[config.mk]
export PLATFORM = asap7
export DESIGN_NAME = rv32_de_pipeline_reg
export DESIGN_NICKNAME = d
export VERILOG_FILES = /design/src/rtl/rv32_de_pipeline_reg.sv
export SDC_FILE = /design/constraint.sdc
export NUM_CORES = 1
export LEC_CHECK = 0
export BUFFER_PORTS_ARGS = -buffer_cell BUFx2_ASAP7_75t_R
export CORE_ASPECT_RATIO = 0.9
export CORE_MARGIN = 1.5
export CORE_UTILIZATION = 55
export CORNER = WC
export DETAILED_ROUTE_END_ITERATION = 8
export PLACE_DENSITY = 0.88
export SLEW_MARGIN = 20
export SYNTH_ARGS = -nofsm -noshare
export SYNTH_HDL_FRONTEND = slang
export SYNTH_SLANG_ARGS = --single-unit
[constraint.sdc]
# times in ps, capacitances in fF
create_clock -name clk_i -period 590 [get_ports clk_i]
set_input_delay 29.5 -clock clk_i [delete_from_list [all_inputs] [get_ports clk_i]]
set_output_delay 29.5 -clock clk_i [all_outputs]
set_load 2 [all_outputs]
[src/rtl/rv32_de_pipeline_reg.sv]
// rv32_de_pipeline_reg: decode->execute pipeline register with stall, flush and illegal-instruction trap.
// Define RV32_DE_FPU_EN to carry rs3/rd3 and fp_reg_write for single-precision FP.
module rv32_de_pipeline_reg #(
   parameter int XLEN = 32
) (
   input  logic            clk_i,
   input  logic            rst_i,
   input  logic            d_valid_i,
   input  logic            d_valid_instr_i,
   input  logic [18:0]     d_ctrl_i,
   input  logic [XLEN-1:0] d_rd1_i,
   input  logic [XLEN-1:0] d_rd2_i,
   input  logic [XLEN-1:0] d_rd3_i,
   input  logic [XLEN-1:0] d_imm_i,
   input  logic [XLEN-1:0] d_pc_i,
   input  logic [XLEN-1:0] d_pc_plus4_i,
   input  logic [4:0]      d_rs1_i,
   input  logic [4:0]      d_rs2_i,
   input  logic [4:0]      d_rs3_i,
   input  logic [4:0]      d_rd_i,
   input  logic [2:0]      d_funct3_i,
   input  logic [6:0]      d_funct7_i,
   input  logic            stall_i,
   input  logic            flush_i,
   output logic            e_valid_o,
   output logic [18:0]     e_ctrl_o,
   output logic [XLEN-1:0] e_rd1_o,
   output logic [XLEN-1:0] e_rd2_o,
   output logic [XLEN-1:0] e_rd3_o,
   output logic [XLEN-1:0] e_imm_o,
   output logic [XLEN-1:0] e_pc_o,
   output logic [XLEN-1:0] e_pc_plus4_o,
   output logic [4:0]      e_rs1_o,
   output logic [4:0]      e_rs2_o,
   output logic [4:0]      e_rs3_o,
   output logic [4:0]      e_rd_o,
   output logic [2:0]      e_funct3_o,
   output logic [6:0]      e_funct7_o,
   output logic            illegal_instr_o,
   output logic [XLEN-1:0] illegal_pc_o
);
   typedef enum logic [1:0] {BUBBLE, ACTIVE, HELD} state_t;
   typedef struct packed {
      logic [XLEN-1:0] rd1;
      logic [XLEN-1:0] rd2;
      logic [XLEN-1:0] imm;
      logic [XLEN-1:0] pc;
      logic [XLEN-1:0] pc_plus4;
      logic [4:0]      rs1;
      logic [4:0]      rs2;
      logic [4:0]      rd;
      logic [2:0]      funct3;
      logic [6:0]      funct7;
   } data_t;

   state_t          state_q, state_d;
   data_t           data_q, data_d;
   logic [18:0]     ctrl_q, ctrl_d, ctrl_in;
   logic            illegal_q, illegal_d;
   logic [XLEN-1:0] illegal_pc_q, illegal_pc_d;
   logic            fpu_bad, load, legal, take, illegal;

   always_comb begin
`ifdef RV32_DE_FPU_EN
      fpu_bad = 1'b0;
      ctrl_in = d_ctrl_i;
`else
      // FP opcodes (alu_op 4..8 or fp_reg_write) have no datapath without the FPU
      fpu_bad = d_ctrl_i[17] || (d_ctrl_i[5:2] >= 4'd4 && d_ctrl_i[5:2] <= 4'd8);
      ctrl_in = {d_ctrl_i[18], 1'b0, d_ctrl_i[16:0]};
`endif
      load    = !flush_i && !stall_i;
      legal   = d_valid_i && d_valid_instr_i && !fpu_bad;
      take    = load && legal;
      illegal = load && d_valid_i && !legal;
   end

   always_ff @(posedge clk_i) begin
      if (rst_i) state_q <= BUBBLE;
      else       state_q <= state_d;
   end

   always_comb begin
      state_d = flush_i ? BUBBLE :
                stall_i ? (state_q == BUBBLE ? BUBBLE : HELD) :
                take    ? ACTIVE : BUBBLE;
   end

   always_comb begin
      e_valid_o = state_q != BUBBLE;
   end

   always_comb begin
      ctrl_d       = flush_i ? '0 : stall_i ? ctrl_q : take ? ctrl_in : '0;
      data_d       = take ? data_t'{d_rd1_i, d_rd2_i, d_imm_i, d_pc_i, d_pc_plus4_i,
                                    d_rs1_i, d_rs2_i, d_rd_i, d_funct3_i, d_funct7_i} : data_q;
      illegal_d    = illegal;
      illegal_pc_d = illegal ? d_pc_i : illegal_pc_q;
   end

   always_ff @(posedge clk_i) begin
      if (rst_i) begin
         ctrl_q       <= '0;
         data_q       <= '0;
         illegal_q    <= 1'b0;
         illegal_pc_q <= '0;
      end else begin
         ctrl_q       <= ctrl_d;
         data_q       <= data_d;
         illegal_q    <= illegal_d;
         illegal_pc_q <= illegal_pc_d;
      end
   end

`ifdef RV32_DE_FPU_EN
   logic [XLEN-1:0] rd3_q, rd3_d;
   logic [4:0]      rs3_q, rs3_d;

   always_comb begin
      rd3_d = take ? d_rd3_i : rd3_q;
      rs3_d = take ? d_rs3_i : rs3_q;
   end

   always_ff @(posedge clk_i) begin
      if (rst_i) begin
         rd3_q <= '0;
         rs3_q <= '0;
      end else begin
         rd3_q <= rd3_d;
         rs3_q <= rs3_d;
      end
   end

   assign e_rd3_o = rd3_q;
   assign e_rs3_o = rs3_q;
`else
   logic unused_fp;
   assign unused_fp = ^{d_rd3_i, d_rs3_i};
   assign e_rd3_o   = '0;
   assign e_rs3_o   = '0;
`endif

   assign e_ctrl_o        = ctrl_q;
   assign e_rd1_o         = data_q.rd1;
   assign e_rd2_o         = data_q.rd2;
   assign e_imm_o         = data_q.imm;
   assign e_pc_o          = data_q.pc;
   assign e_pc_plus4_o    = data_q.pc_plus4;
   assign e_rs1_o         = data_q.rs1;
   assign e_rs2_o         = data_q.rs2;
   assign e_rd_o          = data_q.rd;
   assign e_funct3_o      = data_q.funct3;
   assign e_funct7_o      = data_q.funct7;
   assign illegal_instr_o = illegal_q;
   assign illegal_pc_o    = illegal_pc_q;
endmodule

Yosys cells after proc, flatten, opt, wreduce, memory -nomap -nowiden --
Cells that the tools add are included.
Storage, ports and cells: register bits 239, output and inout bits 275, input bits 247, word-level logic and storage cells 35
Operators by class: reductions and logical operators 15, muxes and demuxes 4, magnitude comparators 2
Operators by type and width (number):
- 2-to-1 mux 19 bit | 1
- logical AND 1 bit | 7
- greater-or-equal comparator 4 x 3 -> 1 bit (second input constant) | 1
- less-or-equal comparator 4 bit (second input constant) | 1
- zero test 1 bit | 4
- 2-to-1 mux 2 bit | 2
- zero test 2 bit | 1
- nonzero test 2 bit | 1
- OR reduction 2 bit | 1
- logical OR 1 bit | 1
- 2-to-1 mux 1 bit | 1

Logic depth before layout (Yosys ltp) --
Gate-level depths: netlist of run 1.
depth in word-level cells 8, depth in mapped cells 8

Least setup slack after synthesis of run 1 --
No wires, ideal clock.
path type input to register, start point input port d_ctrl_i[2], end point register data_q, in the netlist e_imm_o[0], library setup time 26.8 ps, path buffers 4, required time 563.2 ps, arrival 332.7 ps, slack 230.4 ps, stages 8, path through OR3x1 OA211x2 BUFx6f NAND2x2 BUFx3 BUFx3 OA211x2 BUFx6f
Between the ends: cells in the longest elaborated chain, start to end 6, elaborated cells between the ends (all ways) 7, those cells by class order compare (2); reduce/logical (5)
RTL lines:
- start: declaration | line 10 | input logic [18:0] d_ctrl_i,
- greater-or-equal comparator 4 x 3 -> 1 bit or less-or-equal comparator 4 bit (tied branches) | line 69 | fpu_bad = d_ctrl_i[17] || (d_ctrl_i[5:2] >= 4'd4 && d_ctrl_i[5:2] <= 4'd8);
- logical AND 1 bit (*) | line 69
- logical OR 1 bit (*) | line 69
- zero test 1 bit (*) | line 73 | legal = d_valid_i && d_valid_instr_i && !fpu_bad;
- logical AND 1 bit (*) | line 73
- logical AND 1 bit (*) | line 74 | take = load && legal;
- end signal: assignment | line 109 | data_q <= data_d;
- end: declaration | line 57 | data_t data_q, data_d;
Mark *: on every way between the ends. The rest lies on a longest branch, timed or not. A chain may end at the register's enable or synchronous reset.

Worst setup path in the final report of run 1 --
start point input port stall_i, end point register data_q, in the netlist e_rd1_o[7]
Between the ends: cells in the longest elaborated chain, start to end 3
RTL lines:
- start: declaration | line 23 | input logic stall_i,
- zero test 1 bit | line 72 | load = !flush_i && !stall_i;
- logical AND 1 bit | line 72
- logical AND 1 bit | line 74
No other way between the ends.

==> results.md, run 1 <==
- Outcome: finished, final reports clean
- Starting DRT DRC Count: 500
- Seq/Total Area, Yosys: 0.404
- Most numerous cell on the critical path: BUFx2
- Setup TNS: 0 ps
- DR WL M3: 3020 µm
- Max Cap Violations: 0
- M2 Wirelength: 1690 µm
- Die Ht: 19.8 µm
- CP Data Required Time: 724 ps
- First-pass GRT wire length: 7430 µm
- Non-Filler Instances: 2307
- Crit path capture type: flip-flop
- Crit-path max cell delay: 82 ps
- Syn Inst Count: 1330
- RSZ-0062 raised after global routing: false
- Reg-to-reg startpoint: e_ctrl_o[0]
- CTS buffer count: 29
- Final Cell Area: 230 µm²
- Avg Vias per Cell: 7.20
- Core Area: 306 µm²
- Total Routed Length: 6270 µm
- CP cell instances: BUFx2 -> BUFx2 -> NOR2x1 -> OA211x2 -> BUFx6f -> AO21x1 -> OA211x2 -> BUFx2
- Global route overflow: 0
- Hold Crit Depth: 5
- Vias: 16.6k
- Port Buffers: 446
- HPWL Detailed: 3040 µm
- TritonCTS clock tree: built
- Fin util: 0.753
- R2r worst-path depth: 5
- Post-DP Area: 174 µm²
- Yosys warns: 1
- Synth unique cells: 22
- Hold Fails Final Rpt: 0
- Synth Cell Area: 172 µm²
- Vias in the first global route: 13.5k
- Layout Nets: 2409
- RR Endpoint: e_ctrl_o[0]
- Clock power share: 0.380
- Worst-margin pin slew: 318 ps
- DR WL/cell: 2.72 µm
- Layout cell share with drive strength beyond 1: 0.666
- Placed cell count: 1589
- DR WL M4: 1100 µm
- Setup Viol. Count Final: 0
- I/O Pins: 522
- Highest routed layer: M7
- Rows: 61
- Slew Limit Headroom: 0.00637
- Synth-to-layout area growth: 34.1%
- Worst skew pair latency: 153 ps
- Slowest CP cell: OA211x2
- CP arrival: 552 ps
- Mapped Avg Cell Area: 0.129 µm²
- Final Max Slew Viols: 0
- Worst Hold Class: primary input to flip-flop
- Clk buf depth: 3
- Clk sinks: 238
- Largest net degree at the start of global routing: 100
- Drt pass-1 iters: 4
- Sequential share of power: 0.461
- CTS resizes: 0
- Worst-path fanout max: 99
- Worst Hold Launch: d_rd2_i[1]
- Pwr dens: 3690 mW/mm²
- Leak: 3520 nW
- Net switching power: 0.207 mW
- Overall Global Routing Usage: 0.135
- Period utilisation layout: 0.709
- Initial cell density of the core: 0.561
- Critical path launch point type: primary input
- P_int: 0.639 mW
- GP Congestion: 0.605
- Yosys reg bits: 238
- Die width: 21.6 µm
- Peak supply drop: 2430 µV
- ANT nets after route: 0
- Pwr Total: 0.849 mW
- Logic pwr share: 0.159
- Post-Route Skew: 0.387 ps
- Hold endpoint: e_rd2_o[1]
- Critical path class: primary input to flip-flop
- Largest delay share family, worst path: compound AO/OA/AOI/OAI gates
- Die area: 427 µm²
- Worst R2R Setup Slack: 330 ps
- CTS H-Tree Depth: 1
- DRC errors left: 0
- CTS clk-pin slew, worst paths: 28 ps
- Fmax: 2390 MHz
- Sw frac: 0.243
- Fin crit period: 418 ps
- Root Buffer: BUFx4
- Ant. Diodes: 0
- Critical path buffers and inverters: 4
registers in the layout, summed over array words and instances, names as in the netlist, 2 cells and up:
name          flops
illegal_pc_o     32
state_q           2
e_rd_o            5
e_funct7_o        7
e_ctrl_o         18
e_rd1_o          32
e_rd2_o          32
e_rs1_o           5
e_pc_plus4_o     32
e_funct3_o        3
e_pc_o           32
e_rs2_o           5
e_imm_o          32
power groups by stage:
stage	registers, mW	logic [mW]	clock network (mW)
global placement	0.404	0.0812	0
global route	0.391	0.139	0.333
finish	0.391	0.135	0.323
floorplan	0.403	0.0697	0
detailed placement	0.404	0.0819	0
CTS	0.391	0.105	0.316
worst max-delay path by stage:
stage | depth (start not counted) | startpoint | end | slack [ps]
floorplan | 8 | d_ctrl_i[2] | e_imm_o[0] | 230
global placement | 6 | stall_i | illegal_pc_o[1] | 146
detailed placement | 6 | stall_i | illegal_pc_o[3] | 140
CTS | 2 | state_q[0] | e_valid_o | 255
global route | 9 | stall_i | e_pc_plus4_o[5] | 200
finish | 8 | stall_i | e_rd1_o[7] | 172
per-stage QoR:
step	hold slack, ps	setup slack (ps)
final	7.48	172
after global routing	-0.422	200
after CTS	-72.7	255
after detailed placement	71.4	140
after global placement	71.5	146
after floorplan	49.6	230
synth_stat cells:
master    instances  area [µm²]
INVx1           241        10.5
DFFHQNx1        238        69.4
OA211x2         218        25.4
BUFx2           187        13.6
AO21x1          185        16.2
BUFx6f          104        15.2
BUFx3            58        5.07
AO211x2          32        7.46
AND2x2           20        1.75
AO32x1           18        2.10
BUFx12f          13        3.41
NAND2x1           3       0.262
NOR2x1            3       0.262
AND3x1            2       0.175
AND4x1            1       0.102
AOI21x1           1       0.117
BUFx4f            1       0.117
NAND2x2           1       0.146
OA21x2            1       0.102
OR2x2             1      0.0875
OR3x1             1      0.0875
TIELOx1           1      0.0437
kinds of logic after synthesis:
family / count (synthesis) / synth area share
compound gates: 455 / 0.299
buf+inv: 604 / 0.279
flops: 238 / 0.404
other cells: 1 / 0.000255
simple gates: 32 / 0.0167
per-layer routing:
layer  global-route usage  vias to the layer above
M1                      -                     5778
M2                  0.252                     8379
M3                  0.277                     2018
M4                 0.0802                      431
M5                 0.0551                        2
M6                      0                        2
M7                      0                        -
placed cells by master, fill, tap and decap left out, drive strengths merged:
master | Yosys | routed
AO21 | 185 | 185
NOR2 | 3 | 3
OA21 | 1 | 1
NAND2 | 4 | 4
TIELO | 1 | 38
AND4 | 1 | 1
DFFHQN | 238 | 238
OA211 | 218 | 218
INV | 241 | 244
BUF | 363 | 1178
AOI21 | 1 | 1
AO211 | 32 | 32
AND3 | 2 | 2
OR3 | 1 | 1
OR2 | 1 | 1
AO32 | 18 | 18
AND2 | 20 | 20
cell type report:
| cell class | count | area [µm²] |
|---|---|---|
| clock buffers | 51 | 7.38 |
| clock inverters | 3 | 0.219 |
| fillers | 944 | 75.7 |
| inverters | 241 | 10.6 |
| multi-input cells | 487 | 54.3 |
| flip-flops and latches | 238 | 69.4 |
| well taps | 122 | 3.56 |
| tie cells | 38 | 1.66 |
| repair buffers | 1127 | 83.2 |
worst register-to-register path, delay by kind of cell (launching register included):
family / cells / stage delay [ps]
buf+inv: 3 / 87
compound gates: 1 / 45
flops: 1 / 85
simple gates: 1 / 29
repair_timing:
item / 4_1_cts / 5_1_grt
hold endpoints to repair: 238 / 144
setup buffers: 0 / 0
hold buffers: 331 / 330
Note: power is estimated with default switching activity, not from simulation.
==> run 2: changes to the inputs <==
CORE_UTILIZATION = 46   (was 55)
PLACE_DENSITY = 0.79   (was 0.88)
clock period = 360 ps   (was 590 ps; I/O delays follow)
==> run 2 against run 1 <==
Against the previous run:
- critical endpoint is now e_imm_o[15]
- critical path type is now flip-flop to output pin
- largest cell class unchanged
- the run now ends with negative hold slack unresolved
- final cell count rose by 6.3%
- register-to-register slack worse by 230 ps
- first-iteration DRC count shrank 10%
- sequential cell count unchanged
==> results.md, run 2 (synthesis gave the netlist of run 1 again) <==
- Outcome: finished with violations
- Violated checks: negative hold slack
- Die area: 498 µm²
- GP Congestion: 0.577
- RR Endpoint: e_ctrl_o[14]
- CP Data Required Time: 342 ps
- Crit path capture: e_imm_o[15]
- CTS resizes: 0
- Starting DRT DRC Count: 448
- P_int: 1.10 mW
- Initial cell density of the core: 0.467
- First-pass GRT wire length: 7300 µm
- Setup Viol. Count Final: 0
- Setup bufs post-CTS: 0
- Non-Filler Instances: 2452
- Reg-to-reg startpoint: e_ctrl_o[14]
- Vias in the first global route: 13.5k
- Worst Hold Class: primary input to flip-flop
- Commonest non-fill, non-tap cells in the layout: 1221 x BUFx2, 240 x INVx1, 238 x DFFHQNx1
- Logic pwr share: 0.167
- R2r worst-path depth: 5
- Overall Global Routing Usage: 0.114
- Fillers: 1183
- Worst R2R Setup Slack: 104 ps
- RSZ-0062 raised after global routing: false
- Global route overflow: 0
- Root Buffer: BUFx4
- Net switching power: 0.342 mW
- Pwr Total: 1.44 mW
- Period utilisation layout: 0.916
- Vias: 16.9k
- Worst-path fanout max: 2
- Leak: 3740 nW
- Clk buf depth: 3
- Worst skew pair latency: 150 ps
- Critical path class: flip-flop to output pin
- CP arrival: 312 ps
- Max Cap Violations: 0
- Setup slack after layout: 30.3 ps
- Crit path capture type: output pin
- Commonest non-fill, non-tap cell in the layout: BUFx2
- Worst Hold Launch: d_imm_i[1]
- Port Buffers: 446
- Final Max Slew Viols: 0
- Clock power share: 0.389
- Slew Limit Headroom: 0.541
- ANT nets after route: 0
- Peak supply drop: 2840 µV
- Fin util: 0.660
- DR WL/cell: 2.56 µm
- DP Worst Slack: -10.2 ps
- Ant. Diodes: 0
- Placed cell count: 1646
- Sequential share of power: 0.444
- Avg Vias per Cell: 6.90
- CTS buffer count: 29
- Largest net degree at the start of global routing: 45
- Sw frac: 0.238
- Critical path launch point type: flip-flop
- Pwr dens: 5950 mW/mm²
- Hold_buf cts: 343
- Total Routed Length: 6280 µm
- Rows: 67
- Layout Nets: 2542
- Drt pass-1 iters: 4
- Core Area: 367 µm²
- CTS clk-pin slew, worst paths: 26 ps
- Worst-margin pin slew: 147 ps
- Die Ht: 21.3 µm
- Clk sinks: 238
- HPWL Detailed: 3290 µm
- I/O Pins: 522
- Worst hold slack: -3.10 ps
- Synth-to-layout area growth: 41.2%
- Critical Path Start: e_imm_o[15]
- Die width: 23.4 µm
- Post-Route Skew: 0.112 ps
- Fmax: 3030 MHz
- Layout cell share with drive strength beyond 1: 0.685
- Fin crit period: 330 ps
- DRC errors left: 0
- CTS H-Tree Depth: 1
- Hold Fails Final Rpt: 18
- TritonCTS clock tree: built
-- run 2: cell type report --
| class | instances | area, µm² | area share |
|---|---|---|---|
| Timing Repair Buffer | 1260 | 94.4 | 0.390 |
| Sequential cell | 238 | 69.4 | 0.286 |
| Multi-Input combinational cell | 487 | 54.3 | 0.224 |
| Inverter | 241 | 10.6 | 0.0437 |
| Clock buffer | 53 | 8.06 | 0.0333 |
| Tap cell | 134 | 3.91 | 0.0161 |
| Tie cell | 38 | 1.66 | 0.00686 |
| Clock inverter | 1 | 0.0729 | 0.000301 |
-- run 2: how the worst min path moves through the flow --
stage / to / cells after the start
3_3_place_gp: e_ctrl_o[1] / 2
4_1_cts: e_rs1_o[0] / 2
5_1_grt: state_q[1] / 4
3_5_place_dp: e_ctrl_o[1] / 2
2_1_floorplan: e_rd2_o[10] / 2
6_report: e_imm_o[1] / 5
-- run 2: worst max-delay path, cell delays in order (launching register included) --
cell and delay (ps):
DFFHQNx1 88, INVx1 32, BUFx2 40
-- run 2: power groups by stage --
stage          Clock [mW]  Sequential (mW)  Combinational, mW
4_1_cts             0.551            0.640              0.181
3_3_place_gp            0            0.661              0.141
2_1_floorplan           0            0.661              0.113
3_5_place_dp            0            0.661              0.143
6_report            0.560            0.640              0.241
5_1_grt             0.579            0.640              0.248
-- run 2: routing by layer --
metal / track usage / vias to the layer above / wire, µm
M6: 0 / 0 / 0
M2: 0.217 / 8519 / 1680
M5: 0.0401 / 2 / 410
M7: 0 / - / 0
M3: 0.229 / 1931 / 3120
M4: 0.0710 / 413 / 1070
M1: - / 6044 / -
-- run 2: through the flow --
step           cell area (µm²)  setup TNS, ps
3_5_place_dp               179           -719
5_1_grt                    242              0
2_1_floorplan              173              0
3_3_place_gp               179           -222
4_1_cts                    213              0
6_report                   242              0
==> run 3: changes to the inputs <==
REMOVE_ABC_BUFFERS = 1   (was not set)
==> run 3 against run 2 <==
Against the previous run:
- the run still ends with negative hold slack unresolved
- hold slack lost 1.4 ps
- critical path type unchanged
- non-clock buffer count shrank 3
- worst setup slack gained 8.3 ps
- critical endpoint is now e_rd1_o[19]
- final cell count shrank 0.29%
- clock skew grew 0.079 ps
==> results.md, run 3 (synthesis gave the netlist of run 1 again) <==
- Worst skew pair latency: 149 ps
- Port Buffers: 446
- CP arrival: 303 ps
- Largest net degree at the start of global routing: 74
- I/O Pins: 522
- Die width: 23.4 µm
- Setup Viol. Count Final: 0
- Outcome: finished with violations
- Starting DRT DRC Count: 436
- Max Cap Violations: 0
- Die area: 498 µm²
- CTS buffer count: 29
- GP Congestion: 0.600
- Crit path capture type: output pin
- Core Area: 367 µm²
- Root Buffer: BUFx4
- Commonest non-fill, non-tap cell in the layout: BUFx2
- Ant. Diodes: 0
- Leak: 3700 nW
- Overall Global Routing Usage: 0.111
- Clk buf depth: 3
- CP Data Required Time: 342 ps
- Layout Nets: 2539
- Fin crit period: 321 ps
- DR WL/cell: 2.43 µm
- Worst-path fanout max: 2
- Synth-to-layout area growth: 40.5%
- Worst Hold Class: primary input to flip-flop
- Initial cell density of the core: 0.467
- CTS H-Tree Depth: 1
- CTS resizes: 0
- Critical path class: flip-flop to output pin
- Final Max Slew Viols: 0
- TritonCTS clock tree: built
- Die Ht: 21.3 µm
- Pwr dens: 5770 mW/mm²
- Worst hold slack: -4.47 ps
- Period utilisation layout: 0.893
- First-pass GRT wire length: 7100 µm
- Total Routed Length: 5950 µm
- RSZ-0062 raised after global routing: false
- Slew Limit Headroom: 0.289
- Avg Vias per Cell: 6.76
- CTS clk-pin slew, worst paths: 26 ps
- Post-Route Skew: 0.191 ps
- Fillers: 1300
- DRC errors left: 0
- Clk sinks: 238
- Layout cell share with drive strength beyond 1: 0.684
- Commonest non-fill, non-tap cells in the layout: 1220 x BUFx2, 240 x INVx1, 238 x DFFHQNx1
- Peak supply drop: 3220 µV
- Rows: 67
- Worst-margin pin slew: 228 ps
- DP Worst Slack: -14.3 ps
- Pwr Total: 1.39 mW
- Global route overflow: 0
- Fmax: 3110 MHz
- Vias in the first global route: 13.2k
- ANT nets after route: 0
- Critical path launch point type: flip-flop
- Setup slack after layout: 38.5 ps
- HPWL Detailed: 3280 µm
- Drt pass-1 iters: 6
- Violated checks: negative hold slack
- Hold Fails Final Rpt: 17
- Vias: 16.5k
run 3: cell count changes in the layout (fill, tap and decap cells not counted):
cell and delta:
BUFx6f -4, BUFx2 -1, BUFx4f -2, BUFx5 +4, BUFx10 -4
run 3: critical path, stage by stage (launching register included):
cell and delay, ps:
DFFHQNx1 83, INVx1 29, BUFx2 40
run 3: per-stage QoR:
stage	hold WS [ps]	util	area (µm²)	setup TNS, ps	cells
after floorplan	20.9	-	136	-140981	1004
after detailed placement	62.5	0.488	179	-773	1646
final	-4.47	0.657	241	0	2445
after global placement	61.6	0.488	179	-376	1646
after global routing	-13.4	0.657	241	0	2445
after CTS	-86.1	0.576	211	0	2037
run 3: layer usage:
metal,wire (µm),GRT usage,vias up
M6,0,0,0
M4,929,0.0654,380
M3,2900,0.222,1718
M5,396,0.0373,0
M7,0,0,-
M1,-,-,6034
M2,1720,0.217,8398
run 3: final cells by class:
cell class	instances	area (µm²)	area share
timing repair buffer	1257	94.1	0.390
sequential	238	69.4	0.288
multi-input combinational	487	54.3	0.225
inverter	241	10.6	0.0439
clock buffer	49	7.16	0.0297
tap	134	3.91	0.0162
tie	38	1.66	0.00689
clock inverter	1	0.0729	0.000302
run 3: repair_timing:
action | CTS | global route
setup buffers | 0 | 0
hold endpoints to repair | 238 | 238
hold buffers | 341 | 408
endpoints found under the setup margin | 0 | 0
run 3: worst paths after layout:
| kind | startpoint | end | slack (ps) | depth (start not counted) |
|---|---|---|---|---|
| setup / recovery | e_rd1_o[19] | e_rd1_o[19] | 39 | 2 |
| hold / removal | d_imm_i[17] | e_imm_o[17] | -4 | 5 |
| setup reg to reg | e_ctrl_o[2] | e_ctrl_o[2] | 113 | 5 |
| hold reg to reg | state_q[1] | state_q[1] | 93 | 2 |
run 3: where the power goes:
group / internal (mW) / switching (mW)
registers: 0.636 / 0.00393
clock network: 0.287 / 0.225
logic: 0.133 / 0.103
total: 1.06 / 0.332
